--- src/rtl/truth_table_capture.sv ---
// truth_table_capture: steps a 3-input logic stage through every input
// pattern, captures its output into a truth-table word and scores it
// against EXPECTED (pass flag, error count, first mismatching index).
// Optional feature macro: TT_STICKY_FAIL_EN adds a fail_sticky output
// that latches any failing run until rst_n.
module truth_table_capture #(
  parameter int unsigned               N_IN     = 3,
  parameter int                        SETTLE   = 2,
  parameter logic [(2**N_IN)-1:0]      EXPECTED = 8'hF7
) (
  input  logic                   clk,
  input  logic                   rst_n,
  input  logic                   start,
  input  logic                   dut_out,
  output logic [N_IN-1:0]        pattern,
  output logic                   busy,
  output logic                   done,
  output logic [(2**N_IN)-1:0]   table_out,
  output logic                   pass,
  output logic [N_IN:0]          err_count,
  output logic [N_IN-1:0]        mismatch_idx
`ifdef TT_STICKY_FAIL_EN
  , output logic                 fail_sticky
`endif
);

  localparam int NPAT    = 2**N_IN;
  // A hold time of zero cycles makes no sense; clamp to one.
  localparam int SET_EFF = (SETTLE < 1) ? 1 : SETTLE;
  localparam int CW      = (SET_EFF > 1) ? $clog2(SET_EFF) : 1;
  localparam logic [CW-1:0]   RELOAD = CW'(SET_EFF - 1);
  localparam logic [N_IN-1:0] LAST   = N_IN'(NPAT - 1);

  typedef enum logic [1:0] {IDLE, DRIVE, DONE} state_e;

  state_e              state_q, state_d;
  logic [N_IN-1:0]     idx_q, idx_d;
  logic [CW-1:0]       cnt_q, cnt_d;
  logic [NPAT-1:0]     table_q, table_d;
  logic                pass_q, pass_d;
  logic [N_IN:0]       err_q, err_d;
  logic [N_IN-1:0]     midx_q, midx_d;
  logic                sticky_q, sticky_d;

  // Table as it will look after the current sample is written.
  logic [NPAT-1:0]     final_tbl;
  logic [NPAT-1:0]     diff;
  logic                sc_pass;
  logic [N_IN:0]       sc_err;
  logic [N_IN-1:0]     sc_idx;

  // Merge the live sample into the table so scoring sees the final bit.
  always_comb begin
    final_tbl         = table_q;
    final_tbl[idx_q]  = dut_out;
  end

  // Score the merged table: popcount of differences and lowest differing bit.
  always_comb begin
    diff   = final_tbl ^ EXPECTED;
    sc_err = '0;
    sc_idx = '0;
    for (int k = NPAT - 1; k >= 0; k--) begin
      if (diff[k]) begin
        sc_err = sc_err + (N_IN+1)'(1);
        sc_idx = N_IN'(k);
      end
    end
    sc_pass = (diff == '0);
  end

  // Next-state logic for the IDLE -> DRIVE -> DONE sequencer.
  always_comb begin
    state_d  = state_q;
    idx_d    = idx_q;
    cnt_d    = cnt_q;
    table_d  = table_q;
    pass_d   = pass_q;
    err_d    = err_q;
    midx_d   = midx_q;
    sticky_d = sticky_q;
    case (state_q)
      IDLE: begin
        if (start) begin
          table_d = '0;
          pass_d  = 1'b0;
          err_d   = '0;
          midx_d  = '0;
          idx_d   = '0;
          cnt_d   = RELOAD;
          state_d = DRIVE;
        end
      end
      DRIVE: begin
        if (cnt_q != '0) begin
          cnt_d = cnt_q - 1'b1;
        end else begin
          table_d = final_tbl;
          if (idx_q == LAST) begin
            // Results are registered on DONE entry so they are valid with done.
            pass_d  = sc_pass;
            err_d   = sc_err;
            midx_d  = sc_idx;
            if (!sc_pass) sticky_d = 1'b1;
            state_d = DONE;
          end else begin
            idx_d = idx_q + N_IN'(1);
            cnt_d = RELOAD;
          end
        end
      end
      DONE:    state_d = IDLE;
      default: state_d = IDLE;
    endcase
  end

  // State and result registers; reset aborts any run and clears results.
  always_ff @(posedge clk or negedge rst_n) begin
    if (!rst_n) begin
      state_q  <= IDLE;
      idx_q    <= '0;
      cnt_q    <= '0;
      table_q  <= '0;
      pass_q   <= 1'b0;
      err_q    <= '0;
      midx_q   <= '0;
      sticky_q <= 1'b0;
    end else begin
      state_q  <= state_d;
      idx_q    <= idx_d;
      cnt_q    <= cnt_d;
      table_q  <= table_d;
      pass_q   <= pass_d;
      err_q    <= err_d;
      midx_q   <= midx_d;
      sticky_q <= sticky_d;
    end
  end

  assign busy         = (state_q == DRIVE);
  assign done         = (state_q == DONE);
  assign pattern      = busy ? idx_q : '0;
  assign table_out    = table_q;
  assign pass         = pass_q;
  assign err_count    = err_q;
  assign mismatch_idx = midx_q;

`ifdef TT_STICKY_FAIL_EN
  assign fail_sticky  = sticky_q;
`else
  // Without the sticky output the flag has no observer.
  logic unused_sticky;
  assign unused_sticky = sticky_q;
`endif

endmodule

--- config.mk ---
export PLATFORM = asap7
export DESIGN_NAME = truth_table_capture
export DESIGN_NICKNAME = d
export VERILOG_FILES = /design/src/rtl/truth_table_capture.sv
export SDC_FILE = /design/constraint.sdc
export NUM_CORES = 1
export LEC_CHECK = 0
export BUFFER_PORTS_ARGS = -buffer_cell BUFx2_ASAP7_75t_R
export CAP_MARGIN = 20
export CORE_ASPECT_RATIO = 1.25
export CORE_MARGIN = 1.5
export CORE_UTILIZATION = 60
export CORNER = TC
export DETAILED_ROUTE_END_ITERATION = 10
export PLACE_DENSITY = 0.84
export SLEW_MARGIN = 20
export SYNTH_ARGS = -nofsm -noshare
export SYNTH_HDL_FRONTEND = slang
export SYNTH_SLANG_ARGS = --single-unit
--- constraint.sdc ---
# times in ps, capacitances in fF
create_clock -name clk -period 680 [get_ports clk]
set_input_delay 34 -clock clk [delete_from_list [all_inputs] [get_ports clk]]
set_output_delay 34 -clock clk [all_outputs]
set_load 1 [all_outputs]
Word level (Yosys, flattened, before mapping) --
Cells that the tools add are included.
Storage, ports and cells: register bits after elaboration 22, bits of input ports 4
Operators by class: add/sub/neg operators 9, $lt $le $gt $ge 2, equality and inequality tests 7, mux-type cells 46, bitwise gates (word level) 1, reduce and logical (&&, ||, !) cells 9
Operators by type and width (number):
- $mux W3 | 14
- $mux W4 | 10
- $add A4 B1 Y4 const B | 7
- $mux W8 | 2
- $pmux W8 S2 | 1
- $pmux W3 S2 | 2
- $bwmux W8 | 1
- $logic_not A8 Y1 | 1
- $mux W1 | 8
- $pmux W4 S2 | 1
- $reduce_and A4 Y1 | 2
- $not A7 Y7 | 1
- $mux W2 | 3
- $ne A2 B2 Y1 const B | 3
- $reduce_and A3 Y1 | 2
- $lt A3 B4 Y1 const B | 1
- $pmux W1 S2 | 2
- $pmux W2 S2 | 1
- $add A3 B1 Y3 const B | 1
- $demux W1 S3 | 1
- $eq A3 B3 Y1 const B | 1
- $ge A3 B1 Y1 const B | 1
- $eq A2 B1 Y1 const B | 1
- $eq A2 B2 Y1 const B | 1
- 6 further kinds | 6

Logic depth before layout (Yosys ltp) --
Gate-level depths: netlist (run 1).
depth in word-level cells 24, depth in mapped cells 10

Worst setup path after synthesis (run 1) --
No wires, ideal clock.
path type register to register, start point reg idx_q[2], end point reg err_q[3] (netlist: err_count[3]), arrival 366.6 ps, required time 652.3 ps, slack 285.7 ps, cell stages (with the launch flop) 10, clock period less this slack 394.3 ps, cell sequence DFFASRHQNx1 > INVx1 > OR4x1 > NAND2x1 > XNOR2x2 > XNOR2x2 > XNOR2x2 > MAJx2 > OR3x1 > OAI22x1
Between the ends: word-level cells in the longest chain between the ends 24
Ends and longest elaborated chain:
- start: declaration | RTL line 37 | logic [N_IN-1:0] idx_q, idx_d;
- start signal: assignment | RTL line 130 | idx_q <= idx_d;
- $lt A3 B4 Y1 (implied by the code) / $ge A3 B1 Y1 (equally long branches) | RTL line 55 | final_tbl[idx_q] = dut_out;
- $logic_and A1 B1 Y1 (implied by the code) | RTL line 55
- $mux W1 (implied by the code) | RTL line 55
- $demux W1 S3 | RTL line 55
- $bwmux W8 | RTL line 55
- $not A7 Y7 (no source line)
- $mux W1 | RTL line 64 | if (diff[k]) begin
- $add A4 B1 Y4 | RTL line 65 | sc_err = sc_err + (N_IN+1)'(1);
- [... 8 more ...]
- $mux W4 | RTL line 64
- $add A4 B1 Y4 | RTL line 65
- $mux W4 | RTL line 64
- $add A4 B1 Y4 | RTL line 65
- $mux W4 | RTL line 64
- $mux W4 | RTL line 99 | if (idx_q == LAST) begin
- $mux W4 | RTL line 95 | if (cnt_q != '0) begin
- $pmux W4 S2 | RTL line 82 | case (state_q)
- end signal: assignment | RTL line 134 | err_q <= err_d;
- end: declaration | RTL line 41 | logic [N_IN:0] err_q, err_d;
Several ways; a longest one is shown, not always the timed one. The select of a mux whose other input is x is not followed. A chain may end at the register's enable or synchronous reset.

Worst setup path after layout (run 1) --
start point reg idx_q[2], end point reg err_q[2] (netlist: err_count[2])
Same word-level chain as after synthesis.

==> flow_metrics.env, run 1 <==
export IMPL_outcome="finished clean"
export IMPL_p_per_area_mw_per_mm2=11400
export IMPL_avgSynthCellArea_um2=0.132
export IMPL_numCtsBuffers=3
export IMPL_worstSetupStartpointType="flop"
export IMPL_crit_top_cell="XNOR2x2"
export IMPL_yosysTopAreaCell="DFFASRHQNx1"
export IMPL_die_h_um=10.1
export IMPL_worstPathRequired_ps=727
export IMPL_synth_distinct_cells=33
export IMPL_ir_worst_vdd_v=0.00496
export IMPL_io_pins=25
export IMPL_die_w_um=8.65
export IMPL_fin_nets=231
export IMPL_clkTransAtPathRegs_ps=39
export IMPL_synth_top_area_share_pct=34.8
export IMPL_crit_type="flop to flop"
export IMPL_timing_hold_ws_ps=5.44
export IMPL_crit_path_cell_trace="INVx1 > OR4x1 > NAND2x1 > XNOR2x2 > XNOR2x2 > XNOR2x2 > MAJx2 > OR3x1 > AO32x1"
export IMPL_wl_m4_um=51
export IMPL_yosysMostFrequentCell="INVx1"
export IMPL_layout_min_cycle_time_ps=471
export IMPL_wl_per_cell_um=1.81
export IMPL_holdCritPathClass="input pin to asynchronous set/reset pin"
export IMPL_vias_per_cell=6.77
export IMPL_drt_wl_total_um=499
export IMPL_cp_data_arrival_time_ps=518
export IMPL_top_layer_used="M5"
export IMPL_clkLatencyLatePin_ps=50
export IMPL_yosys_warnings=1
export IMPL_worst_clock_skew_ps=4.84
export IMPL_wl_m2_um=167
export IMPL_syn_to_final_growth_pct=16.7
export IMPL_final_area_um2=28.0
export IMPL_maxCapViolCount=0
export IMPL_final_setup_worst_slack_ps=209
export IMPL_p_leak_nw=19.3
export IMPL_final_antenna_net_count=0
export IMPL_via_count=1868
export IMPL_synthArstFlopShare_pct=100
export IMPL_netlist_top_cells_area="DFFASRHQNx1 (35%), AO21x1 (5.8%), INVx1 (4.9%), XNOR2x2 (4.7%), AO32x1 (4.4%)"
export IMPL_dp_slack_ps=220
export IMPL_die_area_um2=87.1
export IMPL_post_cts_setup_buffer_count=0
export IMPL_first_pass_iters=4
export IMPL_drc=0
export IMPL_grt_max_degree=23
export IMPL_syn_instance_count=182
export IMPL_gp_congestion=0.516
export IMPL_finalSetupTns_ps=0
export IMPL_rows=25
export IMPL_diodes=0
export IMPL_seq_area_frac_synth_pct=34.8
export IMPL_endpoint_kind="flop"
export IMPL_finalPower_mw=0.318
export IMPL_synthesis_area_um2=24.0
export IMPL_ys_ff_latch=22
export IMPL_worst_pin_slew_ps=110
export IMPL_tritoncts="built"
export IMPL_fin_crit_sh_pct=69.3
export IMPL_wl_m3_um=270
export IMPL_first_global_vias=1757
export IMPL_fmax_mhz=2120
export IMPL_grt_pass1_wl_um=800
export IMPL_critPathSlowestCell="DFFASRHQNx1"
export IMPL_placed_area_um2=27.5
export IMPL_crit_path_max_incr_delay_ps=110
export IMPL_relSlewSlack_pct=65.6
export IMPL_grt_usage_pct=7.02
export IMPL_cts_sinks=22
export IMPL_post_dp_hpwl_um=398
export IMPL_report_final_slew_viol_count=0
export IMPL_core_area_um2=37.9
export IMPL_fin_cells=276
export IMPL_drive_gt1_share_pct=31.9
export IMPL_cts_root_buffer="BUFx2"
export IMPL_overflow=0
export IMPL_drtIter0Drc=37
export IMPL_clockBufferDepth=2
export IMPL_synth_common_cells="INVx1 (27), DFFASRHQNx1 (22), AO21x1 (16)"
export IMPL_setup_viol_count_final=0
export IMPL_placedCellCount=271
export IMPL_port_buffers=24
export IMPL_h_tree_depth=1
export IMPL_hold_viol=0
export IMPL_postLayoutCoreUtil_pct=73.8
export IMPL_start_util_pct=63.3
export IMPL_rsz0062_at_grt="false"
export IMPL_crit_fanout=14
export IMPL_synth_ff_type="DFFASRHQNx1"
[worst max-delay path, delay by kind of cell (launching register included)]
kind | cells | cell delay, ps
AND/OR/NAND/NOR | 3 | 126
XOR/XNOR | 3 | 112
flip-flops | 1 | 110
buffers and inverters | 1 | 51
adder cells (fa/ha/maj) | 1 | 33
AO/OA/AOI/OAI | 1 | 33
[path summary, 6_finish.rpt]
kind | start | endpoint | slack, ps | cells after the start
min reg2reg | err_count[3] | err_count[3] | 55 | 1
max | idx_q[2] | err_count[2] | 209 | 9
max in group asynchronous | rst_n | table_out[4] | 649 | 2
min in group clk | start | table_out[0] | 14 | 3
min | rst_n | state_q[0] | 5 | 2
max reg2reg | idx_q[2] | err_count[2] | 209 | 9
[layout by cell type (no fill, tap or decap)]
cell type	instances
BUFx8	1
AND3x1	8
AND2x2	10
XNOR2x1	1
AO31x2	2
NAND3x1	1
NOR2x1	6
OAI21x1	5
OA21x2	8
OR4x1	4
AO22x1	3
AO21x1	16
NAND2x1	7
OAI22x1	4
TIEHIx1	22
MAJx2	2
OA211x2	4
AOI22x1	1
OR2x2	4
OR5x1	1
AO33x2	1
INVx1	27
AO32x1	9
BUFx2	28
INVx3	1
NAND2x2	2
DFFASRHQNx1	22
XOR2x2	2
AO221x1	3
XNOR2x2	7
AOI21x1	4
OR3x1	10
[cell type report]
class                           instances  area, um2
Multi-Input combinational cell        125       13.7
Fill cell                             227       9.93
Sequential cell                        22       8.34
Timing Repair Buffer                   25       1.82
Tap cell                               50       1.46
Inverter                               28       1.25
Tie cell                               22      0.962
Clock buffer                            4      0.394
[logic make-up after synthesis]
group / Yosys count / share of synthesized area, %
compound gates: 60 / 29.0
buf+inv: 34 / 7.72
fa+ha+maj: 2 / 1.09
simple gates: 53 / 20.5
other cells: 1 / 0.182
flops: 22 / 34.8
xor+xnor: 10 / 6.75
[flip-flops by register name, summed over array words and instances (netlist names)]
signal        cells
idx_q             3
state_q           2
mismatch_idx      3
pass              1
cnt_q             1
table_out         8
err_count         4
[where the power goes]
| part | switching [mW] | internal [mW] |
|---|---|---|
| Combinational | 0.109 | 0.117 |
| Clock | 0.0120 | 0.00950 |
| Sequential | 0.0209 | 0.0490 |
| Total | 0.142 | 0.176 |
[per-layer routing]
layer	up-vias	global-route usage [%]
M1	707	-
M2	1018	13.6
M3	131	16.2
M4	12	1.92
M5	0	1.77
M6	0	0
M7	-	0
[timing repair]
action                                 CTS  global route
resized for setup                        0             0
hold buffers                             1             0
endpoints found under the hold margin   22             0
(Power assumes the default switching activity.)
==> inputs of run 2 (changes only) <==
--- a/config.mk
+++ b/config.mk
@@ -9,10 +9,10 @@
 export CAP_MARGIN = 20
 export CORE_ASPECT_RATIO = 1.25
 export CORE_MARGIN = 1.5
-export CORE_UTILIZATION = 60
+export CORE_UTILIZATION = 58
 export CORNER = TC
 export DETAILED_ROUTE_END_ITERATION = 10
-export PLACE_DENSITY = 0.84
+export PLACE_DENSITY = 0.82
 export SLEW_MARGIN = 20
 export SYNTH_ARGS = -nofsm -noshare
 export SYNTH_HDL_FRONTEND = slang
==> constraint.sdc (replaced) <==
# times in ps, capacitances in fF
create_clock -name clk -period 460 [get_ports clk]
set_input_delay 23 -clock clk [delete_from_list [all_inputs] [get_ports clk]]
set_output_delay 23 -clock clk [all_outputs]
set_load 1 [all_outputs]
==> run 2 against run 1 <==
  * Non-clock buffer count up 4
  * Final cell count up 2.2%
  * Global-route usage about the same
  * Via count up 0.32%
  * Setup slack worse by 180 ps
  * Critical endpoint is now err_count[3]
==> flow_metrics.env, run 2 (same netlist as run 1, synthesis figures left out) <==
export IMPL_outcome="finished clean"
export IMPL_crit_type="flop to flop"
export IMPL_tritoncts="built"
export IMPL_ir_worst_vdd_v=0.00812
export IMPL_grt_usage_pct=7.07
export IMPL_clockBufferDepth=2
export IMPL_grt_pass1_wl_um=821
export IMPL_port_buffers=24
export IMPL_first_global_vias=1784
export IMPL_post_dp_hpwl_um=402
export IMPL_holdCritPathClass="input pin to asynchronous set/reset pin"
export IMPL_h_tree_depth=1
export IMPL_report_final_slew_viol_count=0
export IMPL_diodes=0
export IMPL_worstSetupStartpointType="flop"
export IMPL_fmax_mhz=2310
export IMPL_numCtsBuffers=3
export IMPL_die_h_um=10.2
export IMPL_via_count=1874
export IMPL_die_area_um2=89.2
export IMPL_grt_max_degree=23
export IMPL_clkLatencyLatePin_ps=49
export IMPL_first_pass_iters=3
export IMPL_drc=0
export IMPL_post_cts_setup_buffer_count=0
export IMPL_p_leak_nw=19.7
export IMPL_maxCapViolCount=0
export IMPL_combPwrFrac_pct=72.1
export IMPL_crit_fanout=13
export IMPL_syn_to_final_growth_pct=18.2
export IMPL_endpoint_kind="flop"
export IMPL_final_cell_mix="BUFx2 (30), INVx1 (27), DFFASRHQNx1 (22), TIEHIx1 (22), AO21x1 (16)"
export IMPL_gr_max_usage_layer="M3"
export IMPL_ff2ff_setup_slack_ps=27
export IMPL_reg2reg_depth=9
export IMPL_io_pins=25
export IMPL_drtIter0Drc=65
export IMPL_vias_per_cell=6.65
export IMPL_clkTransAtPathRegs_ps=39
export IMPL_layout_cells_most_common="BUFx2"
export IMPL_p_per_area_mw_per_mm2=16700
export IMPL_gp_congestion=0.523
export IMPL_hold_viol=0
export IMPL_worstPathRequired_ps=490
export IMPL_fin_crit_sh_pct=94.1
export IMPL_start_util_pct=59.7
export IMPL_final_antenna_net_count=0
export IMPL_rows=26
export IMPL_drive_gt1_share_pct=33.0
export IMPL_die_w_um=8.75
export IMPL_core_area_um2=40.2
export IMPL_largest_reg_flops=8
export IMPL_power_share_sequential_pct=21.2
export IMPL_reg2reg_from="idx_q[0]"
export IMPL_use_m3_pct=16.0
export IMPL_setup_viol_count_final=0
export IMPL_fin_nets=235
export IMPL_r2r_end="err_count[3]"
export IMPL_cts_root_buffer="BUFx2"
export IMPL_rsz0062_at_grt="false"
export IMPL_use_m2_pct=13.9
export IMPL_cp_data_arrival_time_ps=463
export IMPL_switching_share_pct=44.4
export IMPL_p_clk_share_pct=6.7
export IMPL_overflow=0
export IMPL_finalSetupTns_ps=0
export IMPL_worst_pin_slew_ps=110
export IMPL_grtUsagem4_pct=2.34
export IMPL_cts_sinks=22
export IMPL_power_switching_mw=0.210
export IMPL_postLayoutCoreUtil_pct=70.6
export IMPL_p_int_mw=0.263
export IMPL_wl_per_cell_um=1.77
export IMPL_layout_min_cycle_time_ps=433
export IMPL_relSlewSlack_pct=65.5
export IMPL_worst_clock_skew_ps=4.22
export IMPL_drt_wl_total_um=499
==> run 2: changes by cell type in the layout (fill, tap and decap cells not counted) <==
| cell | previous run | this run |
|---|---|---|
| BUFx2 | 28 | 30 |
| BUFx3 | 0 | 2 |
==> run 2: area by class of cell <==
class / instances / area, um2
Tie cell: 22 / 0.962
Tap cell: 52 / 1.52
Fill cell: 223 / 11.8
Clock buffer: 4 / 0.394
Sequential cell: 22 / 8.34
Multi-Input combinational cell: 125 / 13.7
Inverter: 28 / 1.25
Timing Repair Buffer: 29 / 2.14
==> run 2: worst max-delay path by stage <==
stage                     startpoint           end  slack (ps)
after floorplan             idx_q[2]  err_count[3]          66
after global placement      idx_q[0]  err_count[3]          47
after detailed placement    idx_q[0]  err_count[3]          35
after CTS                   idx_q[0]  err_count[1]          30
after global routing        idx_q[0]  err_count[1]          18
final                       idx_q[0]  err_count[3]          27
==> run 2: per-stage QoR <==
step | hold slack (ps) | cells | area, um2 | setup slack (ps) | power [mW]
floorplan | 1.84 | 203 | 24.9 | 65.7 | 0.397
global placement | 40.4 | 275 | 27.7 | 47.3 | 0.435
detailed placement | 41.0 | 275 | 27.7 | 34.8 | 0.441
CTS | 11.2 | 282 | 28.4 | 30.0 | 0.472
global route | 12.1 | 282 | 28.4 | 17.5 | 0.492
finish | 9.71 | 282 | 28.4 | 27.0 | 0.473
==> run 2: critical path, cell delays in order, from the launching register on <==
cell,delay [ps]
DFFASRHQNx1,111
INVx1,36
OR4x1,48
AND2x2,33
OR3x1,32
OA211x2,36
OA21x2,24
AO221x1,39
OR3x1,38
OAI22x1,17
==> run 2: routing by layer <==
layer / up-vias / wire length (um)
M4: 19 / 52
M7: - / 0
M5: 0 / 14
M2: 1013 / 159
M6: 0 / 0
M3: 127 / 272
M1: 715 / -
==> run 2: power by group through the flow <==
stage / combinational (mW) / sequential (mW) / clock, mW
2_1_floorplan: 0.311 / 0.0856 / 0
3_3_place_gp: 0.334 / 0.101 / 0
3_5_place_dp: 0.339 / 0.102 / 0
4_1_cts: 0.340 / 0.0998 / 0.0319
5_1_grt: 0.356 / 0.102 / 0.0337
6_report: 0.341 / 0.100 / 0.0319
==> run 2: what timing repair did <==
item	in CTS	in global routing
hold endpoints to repair	23	0
resized for setup	0	0
hold buffers	3	0
==> inputs of run 3 (changes only) <==
--- a/config.mk
+++ b/config.mk
@@ -7,12 +7,14 @@
 export LEC_CHECK = 0
 export BUFFER_PORTS_ARGS = -buffer_cell BUFx2_ASAP7_75t_R
 export CAP_MARGIN = 20
+export CELL_PAD_IN_SITES_DETAIL_PLACEMENT = 1
+export CELL_PAD_IN_SITES_GLOBAL_PLACEMENT = 2
 export CORE_ASPECT_RATIO = 1.25
 export CORE_MARGIN = 1.5
-export CORE_UTILIZATION = 58
+export CORE_UTILIZATION = 38
 export CORNER = TC
 export DETAILED_ROUTE_END_ITERATION = 10
-export PLACE_DENSITY = 0.82
+export PLACE_DENSITY_LB_ADDON = 0.1
 export SLEW_MARGIN = 20
 export SYNTH_ARGS = -nofsm -noshare
 export SYNTH_HDL_FRONTEND = slang
==> run 3 against run 2 <==
  * Setup slack gained 18 ps
  * Largest cell class unchanged
  * Critical path type unchanged
  * Non-clock buffer count grew 2
  * Sequential share of layout area shrank 0.34 points
  * Combinational power grew 2%
==> flow_metrics.env, run 3 (same netlist as run 1, synthesis figures left out) <==
export IMPL_power_switching_mw=0.211
export IMPL_gr_max_usage_layer="M3"
export IMPL_fillers=442
export IMPL_via_count=1887
export IMPL_final_setup_worst_slack_ps=44.8
export IMPL_start_util_pct=39.2
export IMPL_finalSetupTns_ps=0
export IMPL_crit_fanout=10
export IMPL_syn_to_final_growth_pct=19.6
export IMPL_outcome="finished clean"
export IMPL_p_clk_share_pct=5.1
export IMPL_gp_congestion=0.523
export IMPL_clkLatencyLatePin_ps=48
export IMPL_first_global_vias=1849
export IMPL_relSlewSlack_pct=71.6
export IMPL_drive_gt1_share_pct=33.3
export IMPL_final_antenna_net_count=0
export IMPL_h_tree_depth=1
export IMPL_wl_per_cell_um=1.94
export IMPL_report_final_slew_viol_count=0
export IMPL_rsz0062_at_grt="false"
export IMPL_cp_data_arrival_time_ps=447
export IMPL_cts_sinks=22
export IMPL_die_area_um2=120
export IMPL_combPwrFrac_pct=74.0
export IMPL_hold_viol=0
export IMPL_post_cts_setup_buffer_count=0
export IMPL_drtIter0Drc=45
export IMPL_overflow=0
export IMPL_fin_nets=237
export IMPL_worstPathRequired_ps=492
export IMPL_layout_cells_most_common="BUFx2"
export IMPL_diodes=0
export IMPL_p_leak_nw=19.6
export IMPL_cts_root_buffer="BUFx2"
export IMPL_worst_clock_skew_ps=3.86
export IMPL_die_w_um=10.1
export IMPL_die_h_um=11.9
export IMPL_grt_pass1_wl_um=920
export IMPL_placed_area_um2=28.2
export IMPL_fmax_mhz=2410
export IMPL_crit_buf_inv=1
export IMPL_holdCritPathClass="input pin to flop"
export IMPL_grt_max_degree=17
export IMPL_core_area_um2=61.1
export IMPL_port_buffers=24
export IMPL_timing_hold_ws_ps=3.55
export IMPL_vias_per_cell=6.40
export IMPL_crit_path_max_incr_delay_ps=95
export IMPL_endpoint_kind="flop"
export IMPL_final_area_um2=28.7
export IMPL_layout_min_cycle_time_ps=415
export IMPL_grtUsagem4_pct=1.40
export IMPL_numCtsBuffers=3
export IMPL_ir_worst_vdd_v=0.00305
export IMPL_io_pins=25
export IMPL_first_pass_iters=3
export IMPL_clkTransAtPathRegs_ps=38
export IMPL_fin_crit_sh_pct=90.3
export IMPL_drt_wl_total_um=573
export IMPL_critPathSlowestCell="DFFASRHQNx1"
export IMPL_final_cell_mix="BUFx2 (31), INVx1 (27), DFFASRHQNx1 (22), TIEHIx1 (22), AO21x1 (16)"
export IMPL_power_share_sequential_pct=20.9
export IMPL_use_m2_pct=12.0
export IMPL_dp_slack_ps=52.3
export IMPL_setup_viol_count_final=0
export IMPL_drc=0
export IMPL_p_per_area_mw_per_mm2=16300
export IMPL_cts_resized=0
export IMPL_rows=32
export IMPL_crit_family="compound AO/OA/AOI/OAI gates"
export IMPL_switching_share_pct=45.1
export IMPL_tritoncts="built"
export IMPL_clockBufferDepth=2
export IMPL_worst_pin_slew_ps=90.9
export IMPL_post_dp_hpwl_um=458
export IMPL_largest_reg_flops=8
export IMPL_p_int_mw=0.257
export IMPL_crit_type="flop to flop"
export IMPL_maxCapViolCount=0
export IMPL_use_m3_pct=14.2
export IMPL_worstSetupStartpointType="flop"
export IMPL_grt_usage_pct=6.06
export IMPL_crit_path_cell_trace="INVx1 > OR4x1 > AND2x2 > OR3x1 > OA211x2 > OA21x2 > AO221x1 > XOR2x2 > AO22x1"
run 3: cell types whose count changed in the layout (fill, tap and decap cells not counted):
cell	previous run	this run
BUFx3	2	3
BUFx8	1	0
BUFx2	30	31
run 3: final timing paths:
path                                 startpoint               to  slack [ps]  cells after the start
worst max-delay path                   idx_q[0]     err_count[1]          45                      9
worst min-delay path                      start     table_out[0]           4                      3
worst max register to register         idx_q[0]     err_count[1]          45                      9
worst min register to register  mismatch_idx[1]  mismatch_idx[1]          54                      1
max in group asynchronous                 rst_n  mismatch_idx[2]         379                      5
min in group asynchronous                 rst_n     table_out[5]          11                      4
run 3: worst register-to-register path: cells and delay by family, from the launching register on:
family                    cells  stage delay (ps)
xor gates and xnor gates      1               37
and+or+nand+nor               3              114
buffers and inverters         1               34
DFF                           1               95
AOI/OAI and AO/OA             4              120
run 3: power by group through the flow:
stage,sequential (mW),combinational (mW),clock (mW)
3_5_place_dp,0.0997,0.347,0
3_3_place_gp,0.0991,0.343,0
2_1_floorplan,0.0856,0.311,0
6_report,0.0979,0.347,0.0240
5_1_grt,0.0994,0.363,0.0263
4_1_cts,0.0979,0.348,0.0246
run 3: timing repair:
action,CTS,global route
hold buffers,4,0
setup endpoints to repair,0,0
endpoints found under the hold margin,22,0
run 3: final cells by class:
| class | instances | area [um2] | area share, % |
|---|---|---|---|
| multi-input cells | 125 | 13.7 | 47.9 |
| flip-flops and latches | 22 | 8.34 | 29.1 |
| repair buffers | 31 | 2.30 | 8.03 |
| well taps | 64 | 1.87 | 6.50 |
| inverters | 28 | 1.25 | 4.37 |
| tie cells | 22 | 0.962 | 3.35 |
| clock buffers | 3 | 0.219 | 0.762 |
run 3: routing by layer:
layer | wire length [um] | part of all wire, %
M7 | 0 | 0
M2 | 205 | 36
M5 | 13 | 2.3
M6 | 0 | 0
M4 | 34 | 5.9
M3 | 320 | 56
run 3: metrics by stage:
| step | power, mW | utilization, % | cells |
|---|---|---|---|
| 3_5_place_dp | 0.447 | 46.1 | 288 |
| 3_3_place_gp | 0.442 | 46.1 | 288 |
| 4_1_cts | 0.471 | 46.9 | 295 |
| 2_1_floorplan | 0.397 | - | 203 |
| 6_report | 0.469 | 46.9 | 295 |
| 5_1_grt | 0.489 | 46.9 | 295 |
